## src/rtl/morse_rx.sv

```systemverilog
// morse_rx: samples a keyed line once per unit tick, classifies mark/space
// run lengths into elements and gaps, and decodes each character to ASCII
// on a valid/ready port with a sticky overrun flag.
module morse_rx #(
  parameter int DOT_MAX  = 2,
  parameter int CHAR_GAP = 3,
  parameter int WORD_GAP = 7,
  parameter int CNT_W    = 4
) (
  input  logic       clk_morse,
  input  logic       arst_n,
  input  logic       morse_in,
  output logic [7:0] ascii_out,
  output logic       ascii_valid,
  input  logic       ascii_ready,
  output logic       decode_err,
  output logic       overrun,
  input  logic       overrun_clr
);

  typedef enum logic [1:0] {IDLE, MARK, GAP, WGAP} state_t;

  localparam logic [CNT_W-1:0] RUN_MAX  = {CNT_W{1'b1}};
  localparam logic [CNT_W-1:0] DOT_LIM  = CNT_W'(DOT_MAX);
  localparam logic [CNT_W-1:0] CGAP_LIM = CNT_W'(CHAR_GAP);
  localparam logic [CNT_W-1:0] WGAP_LIM = CNT_W'(WORD_GAP);

  state_t           r_state;
  logic [CNT_W-1:0] r_run;
  logic [2:0]       r_len;
  logic [5:0]       r_pat;
  logic             r_bad;
  logic             r_word_pend;
  logic [7:0]       r_out;
  logic             r_valid;
  logic             r_err;
  logic             r_ovr;

  // Reverse LUT: {known, ascii}. Patterns are first-element-in-MSB, dash=1.
  function automatic logic [8:0] lut(input logic [2:0] len, input logic [5:0] pat);
    logic [8:0] r;
    r = {1'b0, 8'h3F};
    case ({len, pat})
      {3'd2, 6'd1}:  r = {1'b1, 8'h41}; // A
      {3'd4, 6'd8}:  r = {1'b1, 8'h42}; // B
      {3'd4, 6'd10}: r = {1'b1, 8'h43}; // C
      {3'd3, 6'd4}:  r = {1'b1, 8'h44}; // D
      {3'd1, 6'd0}:  r = {1'b1, 8'h45}; // E
      {3'd4, 6'd2}:  r = {1'b1, 8'h46}; // F
      {3'd3, 6'd6}:  r = {1'b1, 8'h47}; // G
      {3'd4, 6'd0}:  r = {1'b1, 8'h48}; // H
      {3'd2, 6'd0}:  r = {1'b1, 8'h49}; // I
      {3'd4, 6'd7}:  r = {1'b1, 8'h4A}; // J
      {3'd3, 6'd5}:  r = {1'b1, 8'h4B}; // K
      {3'd4, 6'd4}:  r = {1'b1, 8'h4C}; // L
      {3'd2, 6'd3}:  r = {1'b1, 8'h4D}; // M
      {3'd2, 6'd2}:  r = {1'b1, 8'h4E}; // N
      {3'd3, 6'd7}:  r = {1'b1, 8'h4F}; // O
      {3'd4, 6'd6}:  r = {1'b1, 8'h50}; // P
      {3'd4, 6'd13}: r = {1'b1, 8'h51}; // Q
      {3'd3, 6'd2}:  r = {1'b1, 8'h52}; // R
      {3'd3, 6'd0}:  r = {1'b1, 8'h53}; // S
      {3'd1, 6'd1}:  r = {1'b1, 8'h54}; // T
      {3'd3, 6'd1}:  r = {1'b1, 8'h55}; // U
      {3'd4, 6'd1}:  r = {1'b1, 8'h56}; // V
      {3'd3, 6'd3}:  r = {1'b1, 8'h57}; // W
      {3'd4, 6'd9}:  r = {1'b1, 8'h58}; // X
      {3'd4, 6'd11}: r = {1'b1, 8'h59}; // Y
      {3'd4, 6'd12}: r = {1'b1, 8'h5A}; // Z
      {3'd5, 6'd31}: r = {1'b1, 8'h30}; // 0
      {3'd5, 6'd15}: r = {1'b1, 8'h31}; // 1
      {3'd5, 6'd7}:  r = {1'b1, 8'h32}; // 2
      {3'd5, 6'd3}:  r = {1'b1, 8'h33}; // 3
      {3'd5, 6'd1}:  r = {1'b1, 8'h34}; // 4
      {3'd5, 6'd0}:  r = {1'b1, 8'h35}; // 5
      {3'd5, 6'd16}: r = {1'b1, 8'h36}; // 6
      {3'd5, 6'd24}: r = {1'b1, 8'h37}; // 7
      {3'd5, 6'd28}: r = {1'b1, 8'h38}; // 8
      {3'd5, 6'd30}: r = {1'b1, 8'h39}; // 9
      default:       r = {1'b0, 8'h3F};
    endcase
    return r;
  endfunction

  logic [CNT_W-1:0] w_run_inc;
  logic             w_is_dash;
  logic [8:0]       w_lut;
  logic             w_char_err;
  logic             w_emit_char;
  logic             w_emit_sp;
  logic [7:0]       w_emit_data;
  logic             w_accept;

  assign w_run_inc   = (r_run == RUN_MAX) ? r_run : r_run + 1'b1;
  assign w_is_dash   = (r_run > DOT_LIM);
  assign w_lut       = lut(r_len, r_pat);
  assign w_char_err  = r_bad | ~w_lut[8];
  assign w_emit_char = (r_state == GAP)  && !morse_in && (w_run_inc >= CGAP_LIM);
  assign w_emit_sp   = (r_state == WGAP) && !morse_in && (w_run_inc >= WGAP_LIM) && r_word_pend;
  assign w_emit_data = w_emit_sp ? 8'h20 : (w_char_err ? 8'h3F : w_lut[7:0]);
  assign w_accept    = r_valid && ascii_ready;

  // Run-length FSM: builds the element code and decides when a char/space closes.
  always_ff @(posedge clk_morse or negedge arst_n) begin
    if (!arst_n) begin
      r_state     <= IDLE;
      r_run       <= '0;
      r_len       <= '0;
      r_pat       <= '0;
      r_bad       <= 1'b0;
      r_word_pend <= 1'b0;
    end else begin
      case (r_state)
        IDLE: if (morse_in) begin
          r_state <= MARK;
          r_run   <= CNT_W'(1);
        end
        MARK: if (morse_in) begin
          r_run <= w_run_inc;
        end else begin
          // A seventh element cannot be stored; flag the char as bad instead.
          if (r_len == 3'd6) r_bad <= 1'b1;
          else begin
            r_pat <= {r_pat[4:0], w_is_dash};
            r_len <= r_len + 3'd1;
          end
          r_state <= GAP;
          r_run   <= CNT_W'(1);
        end
        GAP: if (morse_in) begin
          r_state <= MARK;
          r_run   <= CNT_W'(1);
        end else if (w_emit_char) begin
          r_len       <= '0;
          r_pat       <= '0;
          r_bad       <= 1'b0;
          r_word_pend <= 1'b1;
          r_state     <= WGAP;
          r_run       <= w_run_inc;
        end else begin
          r_run <= w_run_inc;
        end
        WGAP: if (morse_in) begin
          r_state     <= MARK;
          r_run       <= CNT_W'(1);
          r_word_pend <= 1'b0;
        end else if (w_run_inc >= WGAP_LIM) begin
          r_word_pend <= 1'b0;
          r_state     <= IDLE;
          r_run       <= w_run_inc;
        end else begin
          r_run <= w_run_inc;
        end
        default: r_state <= IDLE;
      endcase
    end
  end

  // Output register: load on emit when the slot is free or draining this edge.
  always_ff @(posedge clk_morse or negedge arst_n) begin
    if (!arst_n) begin
      r_out   <= '0;
      r_valid <= 1'b0;
      r_err   <= 1'b0;
      r_ovr   <= 1'b0;
    end else begin
      r_err <= w_emit_char && w_char_err;
      if (w_emit_char || w_emit_sp) begin
        if (!r_valid || w_accept) begin
          r_out   <= w_emit_data;
          r_valid <= 1'b1;
        end
      end else if (w_accept) begin
        r_valid <= 1'b0;
      end
      // Set wins over clear on the same edge.
      if ((w_emit_char || w_emit_sp) && r_valid && !ascii_ready) r_ovr <= 1'b1;
      else if (overrun_clr)                                        r_ovr <= 1'b0;
    end
  end

  assign ascii_out   = r_out;
  assign ascii_valid = r_valid;
  assign decode_err  = r_err;
  assign overrun     = r_ovr;

endmodule

```

## config.mk

```make
export PLATFORM = asap7
export DESIGN_NAME = morse_rx
export DESIGN_NICKNAME = d
export VERILOG_FILES = /design/src/rtl/morse_rx.sv
export SDC_FILE = /design/constraint.sdc
export NUM_CORES = 1
export LEC_CHECK = 0
export BUFFER_PORTS_ARGS = -buffer_cell BUFx2_ASAP7_75t_R
export CORE_AREA = 1.5 1.5 10.5 10.7
export CORNER = WC
export CTS_BUF_LIST = BUFx4_ASAP7_75t_R
export CTS_CLUSTER_DIAMETER = 25
export DETAILED_ROUTE_END_ITERATION = 12
export DIE_AREA = 0 0 12 12.2
export GPL_ROUTABILITY_DRIVEN = 1
export GPL_TIMING_DRIVEN = 0
export HOLD_SLACK_MARGIN = 2.0
export MAX_ROUTING_LAYER = M5
export PLACE_DENSITY = 0.56
export REMOVE_ABC_BUFFERS = 1
export SYNTH_ARGS = -nofsm -noshare
export SYNTH_HDL_FRONTEND = slang
export SYNTH_SLANG_ARGS = --single-unit
```

## constraint.sdc

```tcl
# times in ps, capacitances in fF
create_clock -name clk_morse -period 640 [get_ports clk_morse]
set_clock_uncertainty 20 [all_clocks]
set_input_delay 32 -clock clk_morse [delete_from_list [all_inputs] [get_ports clk_morse]]
set_output_delay 32 -clock clk_morse [all_outputs]
set_load 1 [all_outputs]
```

==> impl_metrics.py, run 1 <==
metrics = {
    "routing": {
        "ant_nets": 0,
        "viasPerCell": 7.02,
        "drc": 0,
        "via_count": 2463,
        "wl_m2_um": 268,
        "drt-total-wl_um": 649,
        "wl_m3_um": 319,
        "drtIter0Drc": 99,
        "wl_per_cell_um": 1.85,
        "m4WireLength_um": 46,
        "firstDrtPassIters": 4,
    },
    "worst_setup_path": {
        "criticalPathCategory": "reg2reg",
        "ff2ff_path_depth": 6,
        "cp_slowest_cell": "DFFASRHQNx1",
        "critical_path_arrival_ps": 623,
        "cp_data_required_time_ps": 675,
        "end_kind": "flop",
        "cp_max_fo": 13,
        "crit_chain": "INVx1 > OR3x1 > AOI21x1 > NAND2x1 > OR3x1 > OAI22x1",
        "slowest_delay_ps": 161,
        "cpMostUsedCell": "OR3x1",
        "startpoint_type": "flop",
    },
    "logic_synthesis": {
        "synth_cells": 245,
        "synth_top_cell_area_share_pct": 32.6,
        "ys_types": 36,
        "syn-cell-area_um2": 31.4,
        "synth-seq-area-share_pct": 32.6,
        "synthTopCellsByArea": "DFFASRHQNx1 33%, AO21x1 5.8%, AND3x1 5.0%",
        "syn_avg_cell_area_um2": 0.128,
        "yosys.area.top_type": "DFFASRHQNx1",
        "yosysWarnings": 1,
        "ys_seq_elements": 27,
    },
    "grt": {
        "grt_max_degree": 28,
        "grt_pass1_wl_mm": 1.06,
        "grt_remaining_overflow": 0,
        "grt_use_total_pct": 6.88,
        "grt_pass1_vias": 2241,
    },
    "outcome": {
        "outcome": "finished clean",
    },
    "floorplan": {
        "coreArea_um2": 79.9,
        "die_x_um": 12,
        "pin_count": 16,
        "start_util_pct": 39.4,
        "die_area_um2": 146,
        "die_y_um": 12.2,
        "num_rows": 33,
    },
    "sta": {
        "hold_viol": 0,
        "finalMaxSlewViolations": 0,
        "fmax_ghz": 1.70,
        "maxSlewHeadroom_pct": 42.1,
        "min_period_ps": 589,
        "setup_viol": 0,
        "fin_hold_ws_ps": 5.09,
        "rsz0062_at_grt": "no",
        "period_share_pct": 92.0,
        "setup-tns-final_ps": 0,
        "worstMarginPinSlew_ps": 185,
    },
    "clock_tree": {
        "clkSlewWorstSetupHoldPaths_ps": 50,
        "h-tree-depth": 1,
        "numCtsBuffers": 3,
        "cts_resized": 0,
        "cts_root_buf": "BUFx4",
        "cts_tree": "built",
        "clockBufferDepth": 2,
        "cts_sinks": 27,
        "insertion_delay_ps": 83,
    },
    "final_layout": {
        "layout-drive-gt1-share_pct": 26.3,
        "seq_area_um2": 10.2,
        "fin_cells": 351,
        "multi_input_area_um2": 18.4,
        "n_antenna_cell": 0,
        "fill_cells": 420,
        "post-route-cell-area_um2": 35.3,
        "area_growth_pct": 12.2,
        "nets": 291,
    },
    "power": {
        "fin_total_pwr_w": 0.000240,
        "ir_drop_mv": 1.66,
        "power_density_nw_per_um2": 6810,
        "p_leak_nw": 355,
    },
    "min_path": {
        "hold_path_class": "in2reg",
        "holdPathStages": 5,
    },
    "placement": {
        "gp_congestion": 0.590,
        "io_buffers": 14,
        "hpwlAfterDp_um": 475,
        "dp.cells": 336,
        "place_area_um2": 34.0,
    },
    "run": {
        "cap_violations": 0,
    },
}
logic make-up (layout without fill, tap and decap cells):
group,after synthesis,after routing,synth area share (%)
flip-flops,27,27,32.6
buffers and inverters,42,56,8.49
other,2,28,0.278
AO/OA/AOI/OAI,76,76,28.0
XOR/XNOR,2,2,1.02
AND/OR/NAND/NOR,96,96,29.6
repair_timing:
| item | 4_1_cts | 5_1_grt |
|---|---|---|
| endpoints found under the hold margin | 34 | 0 |
| setup buffers | 0 | 0 |
| hold buffers | 11 | 0 |
Yosys cell counts:
library cell  instances
AND2x2               14
AND3x1               18
AND4x1               15
AND5x1                8
AO21x1               21
AO221x1               4
AO22x1                3
AO31x2                1
AO32x1                5
AOI21x1               6
AOI221x1              2
AOI22x1               1
BUFx2                 8
BUFx3                 2
BUFx6f                5
DFFASRHQNx1          27
INVx1                27
NAND2x1               7
NOR2x1               11
NOR3x1                2
OA211x2               8
OA21x2               14
OA22x2                2
OA31x2                1
OAI21x1               4
OAI22x1               4
OR2x2                 2
OR2x6                 1
OR3x1                 8
OR4x1                 4
OR4x2                 1
OR5x1                 5
TIEHIx1               1
TIELOx1               1
XNOR2x2               1
XOR2x2                1
critical path, delay by kind of cell, from the launching register on:
| family | cells | cell delay [ps] |
|---|---|---|
| and+or+nand+nor | 3 | 195 |
| DFF | 1 | 161 |
| AOI/OAI and AO/OA | 2 | 117 |
| buffers and inverters | 1 | 63 |
per-layer routing:
layer	part of all wire [%]	vias up	GRT usage, %
M1	-	967	-
M2	41	1362	12.8
M3	49	122	10.5
M4	7.1	12	0.851
M5	2.3	0	1.48
M6	0	0	-
M7	0	-	-
area by class of cell:
class | count | share of cell area [%]
tap | 66 | 5.46
clock buffer | 3 | 0.868
tie | 28 | 3.47
timing repair buffer | 25 | 5.17
clock inverter | 1 | 0.331
multi-input combinational | 174 | 52.3
inverter | 27 | 3.35
sequential | 27 | 29.0
flip-flops by register name, summed over array words and instances (netlist names):
signal / cells
r_state: 2
r_word_pend: 1
ascii_valid: 1
r_run: 4
decode_err: 1
r_len: 3
r_pat: 6
ascii_out: 7
overrun: 1
r_bad: 1
power by group:
part	switching, W	leakage (nW)	internal (W)	total, W
Combinational	0.0000720	289	0.0000669	0.000139
Sequential	0.0000264	58.3	0.0000531	0.0000795
Clock	0.0000137	7.07	0.00000768	0.0000214
Total	0.000112	355	0.000128	0.000240
path summary, 6_finish.rpt:
path                              start            to  slack, ps
max                          r_state[0]  ascii_out[6]         51
min                         ascii_ready   ascii_valid          5
max reg2reg                  r_state[0]  ascii_out[6]         51
min reg2reg                ascii_out[4]  ascii_out[4]         63
max in group asynchronous        arst_n  ascii_out[4]        531
min in group asynchronous        arst_n      r_run[1]         21
through the flow:
stage                     setup slack (ps)  utilization [%]
after floorplan                        107                -
after global placement                57.0             42.6
after detailed placement              55.2             42.6
after CTS                             52.4             44.1
after global routing                  27.8             44.1
final                                 51.5             44.1
layout by cell type (no fill, tap or decap), types with 7 or more instances in the layout:
cell | netlist | routed
NAND2x1 | 7 | 7
OA211x2 | 8 | 8
AND3x1 | 18 | 18
AO21x1 | 21 | 21
DFFASRHQNx1 | 27 | 27
BUFx2 | 8 | 25
TIEHIx1 | 1 | 27
AND2x2 | 14 | 14
AND5x1 | 8 | 8
OR3x1 | 8 | 8
AND4x1 | 15 | 15
NOR2x1 | 11 | 11
OA21x2 | 14 | 14
INVx1 | 27 | 27
No activity file was read; power rests on OpenSTA's default activity.
==> run 2: changes to the inputs <==
--- a/config.mk
+++ b/config.mk
@@ -15,7 +15,6 @@
 export GPL_ROUTABILITY_DRIVEN = 1
 export GPL_TIMING_DRIVEN = 0
 export HOLD_SLACK_MARGIN = 2.0
-export MAX_ROUTING_LAYER = M5
 export PLACE_DENSITY = 0.56
 export REMOVE_ABC_BUFFERS = 1
 export SYNTH_ARGS = -nofsm -noshare
==> run 2 against run 1 <==
Count of clock-buffer cells in the layout unchanged. Global-route usage decreased by 1.6 points. Critical path depth unchanged. Fmax increased by 0.13%. Design area unchanged. Sequential power about the same. Flip-flop and latch count unchanged. Critical path type unchanged. Critical endpoint unchanged.
==> impl_metrics.py, run 2 (synthesized netlist as in run 1, its figures left out) <==
metrics = {
    "final_layout": {
        "layout-drive-gt1-share_pct": 26.3,
        "nets": 291,
        "area_growth_pct": 12.2,
        "final_cell_mix": "27 x INVx1, 27 x DFFASRHQNx1, 27 x TIEHIx1, 25 x BUFx2, 21 x AO21x1",
        "largest_reg_flops": 7,
        "n_antenna_cell": 0,
    },
    "floorplan": {
        "coreArea_um2": 79.9,
        "die_y_um": 12.2,
        "die_x_um": 12,
        "die_area_um2": 146,
        "num_rows": 33,
        "start_util_pct": 39.4,
        "pin_count": 16,
    },
    "worst_setup_path": {
        "r2r_end": "ascii_out[6]",
        "critical_path_arrival_ps": 623,
        "regToRegSetupSlack_ps": 52,
        "cp_data_required_time_ps": 675,
        "cp_slowest_cell": "DFFASRHQNx1",
        "crit_chain": "INVx1 > OR3x1 > AOI21x1 > NAND2x1 > OR3x1 > OAI22x1",
        "startpoint_type": "flop",
        "r2r-start": "r_state[0]",
        "criticalPathCategory": "reg2reg",
        "end_kind": "flop",
        "cp_max_fo": 13,
        "cpMostUsedCell": "OR3x1",
        "slowest_delay_ps": 161,
        "ff2ff_path_depth": 6,
    },
    "clock_tree": {
        "cts_resized": 0,
        "clkSlewWorstSetupHoldPaths_ps": 50,
        "cts_setup_buffers": 0,
        "cts_root_buf": "BUFx4",
        "cts_sinks": 27,
        "cts_tree": "built",
        "h-tree-depth": 1,
        "numCtsBuffers": 3,
        "clockBufferDepth": 2,
        "insertion_delay_ps": 83,
    },
    "outcome": {
        "outcome": "finished clean",
    },
    "sta": {
        "rsz0062_at_grt": "no",
        "setup_viol": 0,
        "setup-tns-final_ps": 0,
        "maxSlewHeadroom_pct": 42.1,
        "hold_viol": 0,
        "min_period_ps": 588,
        "finalMaxSlewViolations": 0,
        "worstMarginPinSlew_ps": 185,
        "fmax_ghz": 1.70,
        "period_share_pct": 91.8,
    },
    "power": {
        "p_leak_nw": 355,
        "ir_drop_mv": 1.66,
        "fin_total_pwr_w": 0.000240,
        "power_density_nw_per_um2": 6800,
    },
    "routing": {
        "wl_per_cell_um": 1.84,
        "firstDrtPassIters": 3,
        "drt-total-wl_um": 647,
        "viasPerCell": 7.09,
        "drtIter0Drc": 97,
        "via_count": 2489,
        "drc": 0,
        "ant_nets": 0,
    },
    "grt": {
        "grt_use_total_pct": 5.28,
        "grt_pass1_vias": 2250,
        "grt_remaining_overflow": 0,
        "grt_max_degree": 28,
        "grt_pass1_wl_mm": 1.06,
    },
    "min_path": {
        "holdPathStages": 5,
        "hold_path_class": "in2reg",
        "hold_end": "ascii_valid",
        "holdCritStartpoint": "ascii_ready",
    },
    "placement": {
        "gp_congestion": 0.581,
        "io_buffers": 14,
        "hpwlAfterDp_um": 475,
    },
    "run": {
        "cap_violations": 0,
    },
}
[run 2: critical path: cells and delay by family (launching register included)]
kind / cells / cell delay (ps)
compound gates: 2 / 116
flops: 1 / 161
buf+inv: 1 / 63
simple gates: 3 / 195
[run 2: worst max path at each step]
stage	from	end	slack, ps	cells after the start
CTS	r_state[0]	ascii_out[6]	52	6
floorplan	r_state[1]	ascii_out[6]	107	6
finish	r_state[0]	ascii_out[6]	52	6
global placement	r_state[0]	ascii_out[6]	57	6
global route	r_state[0]	ascii_out[6]	28	6
detailed placement	r_state[0]	ascii_out[6]	55	6
[run 2: routing by layer]
layer  wire length [um]  track usage (%)  share of wire, %
M7                    0                0                 0
M3                  318             10.5                49
M6                    0                0                 0
M2                  268             12.7                41
M4                   46            0.851               7.1
M5                   15             1.45               2.3
[run 2: timing repair]
| action | CTS | global route |
|---|---|---|
| endpoints found under the setup margin | 0 | 0 |
| hold endpoints to repair | 34 | 0 |
| hold buffers | 11 | 0 |
[run 2: layout make-up]
type	count	area (um2)
Clock buffer	3	0.306
Clock inverter	1	0.117
Fill cell	420	44.6
Inverter	27	1.18
Multi-Input combinational cell	174	18.4
Sequential cell	27	10.2
Tap cell	66	1.92
Tie cell	28	1.22
Timing Repair Buffer	25	1.82
[run 2: power breakdown]
group / leakage (nW) / switching (W) / internal, W
Combinational: 289 / 0.0000719 / 0.0000669
Clock: 7.07 / 0.0000136 / 0.00000768
Sequential: 58.3 / 0.0000264 / 0.0000531
Total: 355 / 0.000112 / 0.000128
[run 2: stage by stage]
stage / cell area, um2 / std cells / setup WS [ps] / hold slack, ps / utilization [%]
global placement: 34.0 / 336 / 57.1 / 26.3 / 42.6
CTS: 35.3 / 351 / 52.5 / 3.19 / 44.1
floorplan: 31.1 / 256 / 107 / -16.2 / -
global route: 35.3 / 351 / 27.8 / 5.07 / 44.1
finish: 35.3 / 351 / 52.2 / 5.33 / 44.1
detailed placement: 34.0 / 336 / 55.2 / 26.3 / 42.6
==> run 3: changes to the inputs <==
--- a/config.mk
+++ b/config.mk
@@ -6,16 +6,18 @@
 export NUM_CORES = 1
 export LEC_CHECK = 0
 export BUFFER_PORTS_ARGS = -buffer_cell BUFx2_ASAP7_75t_R
-export CORE_AREA = 1.5 1.5 10.5 10.7
+export CELL_PAD_IN_SITES_DETAIL_PLACEMENT = 0
+export CELL_PAD_IN_SITES_GLOBAL_PLACEMENT = 2
+export CORE_AREA = 1.5 1.5 11.9 12.1
 export CORNER = WC
 export CTS_BUF_LIST = BUFx4_ASAP7_75t_R
 export CTS_CLUSTER_DIAMETER = 25
 export DETAILED_ROUTE_END_ITERATION = 12
-export DIE_AREA = 0 0 12 12.2
+export DIE_AREA = 0 0 13.4 13.6
 export GPL_ROUTABILITY_DRIVEN = 1
 export GPL_TIMING_DRIVEN = 0
 export HOLD_SLACK_MARGIN = 2.0
-export PLACE_DENSITY = 0.56
+export PLACE_DENSITY = 0.61
 export REMOVE_ABC_BUFFERS = 1
 export SYNTH_ARGS = -nofsm -noshare
 export SYNTH_HDL_FRONTEND = slang
==> run 3 against run 2 <==
Core utilization decreased by 11 points. Non-clock buffer count increased by 1. Sequential power about the same. Combinational power about the same. Count of clock-buffer cells in the layout unchanged. Worst setup slack got worse by 0.58 ps. Largest power group unchanged.
==> impl_metrics.py, run 3 (synthesized netlist as in run 1, its figures left out) <==
metrics = {
    "min_path": {
        "hold_path_class": "in2reg",
        "hold_end": "r_word_pend",
        "holdCritStartpoint": "morse_in",
        "holdPathStages": 4,
    },
    "worst_setup_path": {
        "path_buf_inv": 1,
        "cp-startpoint": "r_len[0]",
        "startpoint_type": "flop",
        "critical_path_arrival_ps": 631,
        "cp_max_fo": 11,
        "end_kind": "flop",
        "ff2ff_path_depth": 6,
        "crit_chain": "INVx1 > AND4x1 > OA211x2 > AOI221x1 > AND4x1 > OA31x2",
        "slowest_delay_ps": 150,
        "cpMostUsedCell": "AND4x1",
        "cp_top_family": "compound AO/OA/AOI/OAI gates",
        "cp_slowest_cell": "DFFASRHQNx1",
        "cp_data_required_time_ps": 682,
        "r2r-start": "r_len[0]",
        "regToRegSetupSlack_ps": 52,
        "criticalPathCategory": "reg2reg",
        "r2r_end": "ascii_out[0]",
    },
    "clock_tree": {
        "cts_resized": 0,
        "insertion_delay_ps": 83,
        "clockBufferDepth": 2,
        "cts_sinks": 27,
        "cts_tree": "built",
        "clkSlewWorstSetupHoldPaths_ps": 50,
        "numCtsBuffers": 3,
        "h-tree-depth": 1,
        "cts_root_buf": "BUFx4",
    },
    "sta": {
        "setup-tns-final_ps": 0,
        "rsz0062_at_grt": "no",
        "worstMarginPinSlew_ps": 190,
        "maxSlewHeadroom_pct": 40.7,
        "period_share_pct": 91.9,
        "setup_viol": 0,
        "min_period_ps": 588,
        "fmax_ghz": 1.70,
        "finalMaxSlewViolations": 0,
        "hold_viol": 0,
        "fin_ws_ps": 51.6,
    },
    "power": {
        "p_leak_nw": 356,
        "p_int_w": 0.000128,
        "p_seq_share_pct": 32.8,
        "ir_drop_mv": 1.68,
        "switchingPower_w": 0.000114,
        "power_density_nw_per_um2": 6800,
        "share_comb_of_total_power_pct": 58.2,
        "clock_power_share_pct": 9.0,
        "swShare_pct": 47.1,
    },
    "routing": {
        "drc": 0,
        "viasPerCell": 7.04,
        "drt-total-wl_um": 721,
        "wl_per_cell_um": 1.99,
        "drtIter0Drc": 86,
        "firstDrtPassIters": 2,
        "via_count": 2549,
        "ant_nets": 0,
    },
    "final_layout": {
        "nets": 292,
        "fin_util_pct": 33.5,
        "fin_cells": 362,
        "n_antenna_cell": 0,
        "final_cell_mix": "27 x INVx1, 27 x DFFASRHQNx1, 27 x TIEHIx1, 26 x BUFx2, 21 x AO21x1",
        "layout-drive-gt1-share_pct": 26.6,
        "largest_reg_flops": 7,
        "area_growth_pct": 13.3,
    },
    "run": {
        "cap_violations": 0,
    },
    "placement": {
        "hpwlAfterDp_um": 526,
        "dp.cells": 346,
        "dp_slack_ps": 55.9,
        "gp_congestion": 0.543,
        "io_buffers": 14,
    },
    "grt": {
        "grt_pass1_wl_mm": 1.15,
        "grt_max_degree": 28,
        "grt_pass1_vias": 2271,
        "grt_use_total_pct": 4.82,
        "grt_remaining_overflow": 0,
    },
    "floorplan": {
        "start_util_pct": 29.5,
        "pin_count": 16,
        "num_rows": 38,
        "die_y_um": 13.6,
        "die_area_um2": 182,
        "die_x_um": 13.4,
        "coreArea_um2": 106,
    },
    "outcome": {
        "outcome": "finished clean",
    },
}
run 3: metrics by stage:
step	power, W	hold slack (ps)	instance area, um2
3_3_place_gp	0.000222	26.4	34.3
4_1_cts	0.000243	7.28	35.6
3_5_place_dp	0.000220	26.9	34.3
5_1_grt	0.000255	8.53	35.6
2_1_floorplan	0.000194	-16.2	31.1
6_report	0.000242	9.90	35.6
run 3: cell type report:
cell class | instances | area (um2)
fill | 558 | 70.8
clock inverter | 1 | 0.117
tie | 28 | 1.22
sequential | 27 | 10.2
multi-input combinational | 174 | 18.4
clock buffer | 3 | 0.306
timing repair buffer | 26 | 1.90
tap | 76 | 2.22
inverter | 27 | 1.18
run 3: power by group through the flow:
stage,combinational [W],sequential [W],clock [W]
global placement,0.000141,0.0000811,0
finish,0.000141,0.0000795,0.0000218
detailed placement,0.000139,0.0000808,0
CTS,0.000141,0.0000796,0.0000227
global route,0.000149,0.0000816,0.0000239
floorplan,0.000119,0.0000755,0
run 3: worst max path at each step:
stage	depth (start not counted)	end	slack (ps)
2_1_floorplan	6	ascii_out[6]	107
3_3_place_gp	6	ascii_out[0]	49
3_5_place_dp	6	ascii_out[6]	56
4_1_cts	6	ascii_out[6]	53
5_1_grt	6	ascii_out[6]	30
6_report	6	ascii_out[0]	52
run 3: routing by layer:
| layer | vias to the layer above | global-route usage [%] | wire length [um] |
|---|---|---|---|
| M7 | - | 0 | 0 |
| M6 | 0 | 0 | 0 |
| M5 | 0 | 1.09 | 11 |
| M4 | 11 | 1.28 | 48 |
| M3 | 108 | 9.75 | 354 |
| M2 | 1461 | 11.2 | 307 |
| M1 | 969 | - | - |
run 3: timing repair:
| action | in CTS | in global routing |
|---|---|---|
| hold buffers | 12 | 0 |
| setup buffers | 0 | 0 |
| endpoints found under the hold margin | 34 | 0 |
run 3: worst reg2reg max path: cells and delay by family, from the launching register on:
kind	cells	stage delay [ps]
buffers and inverters	1	72
flip-flops	1	150
AND/OR/NAND/NOR	2	151
AO/OA/AOI/OAI	3	175
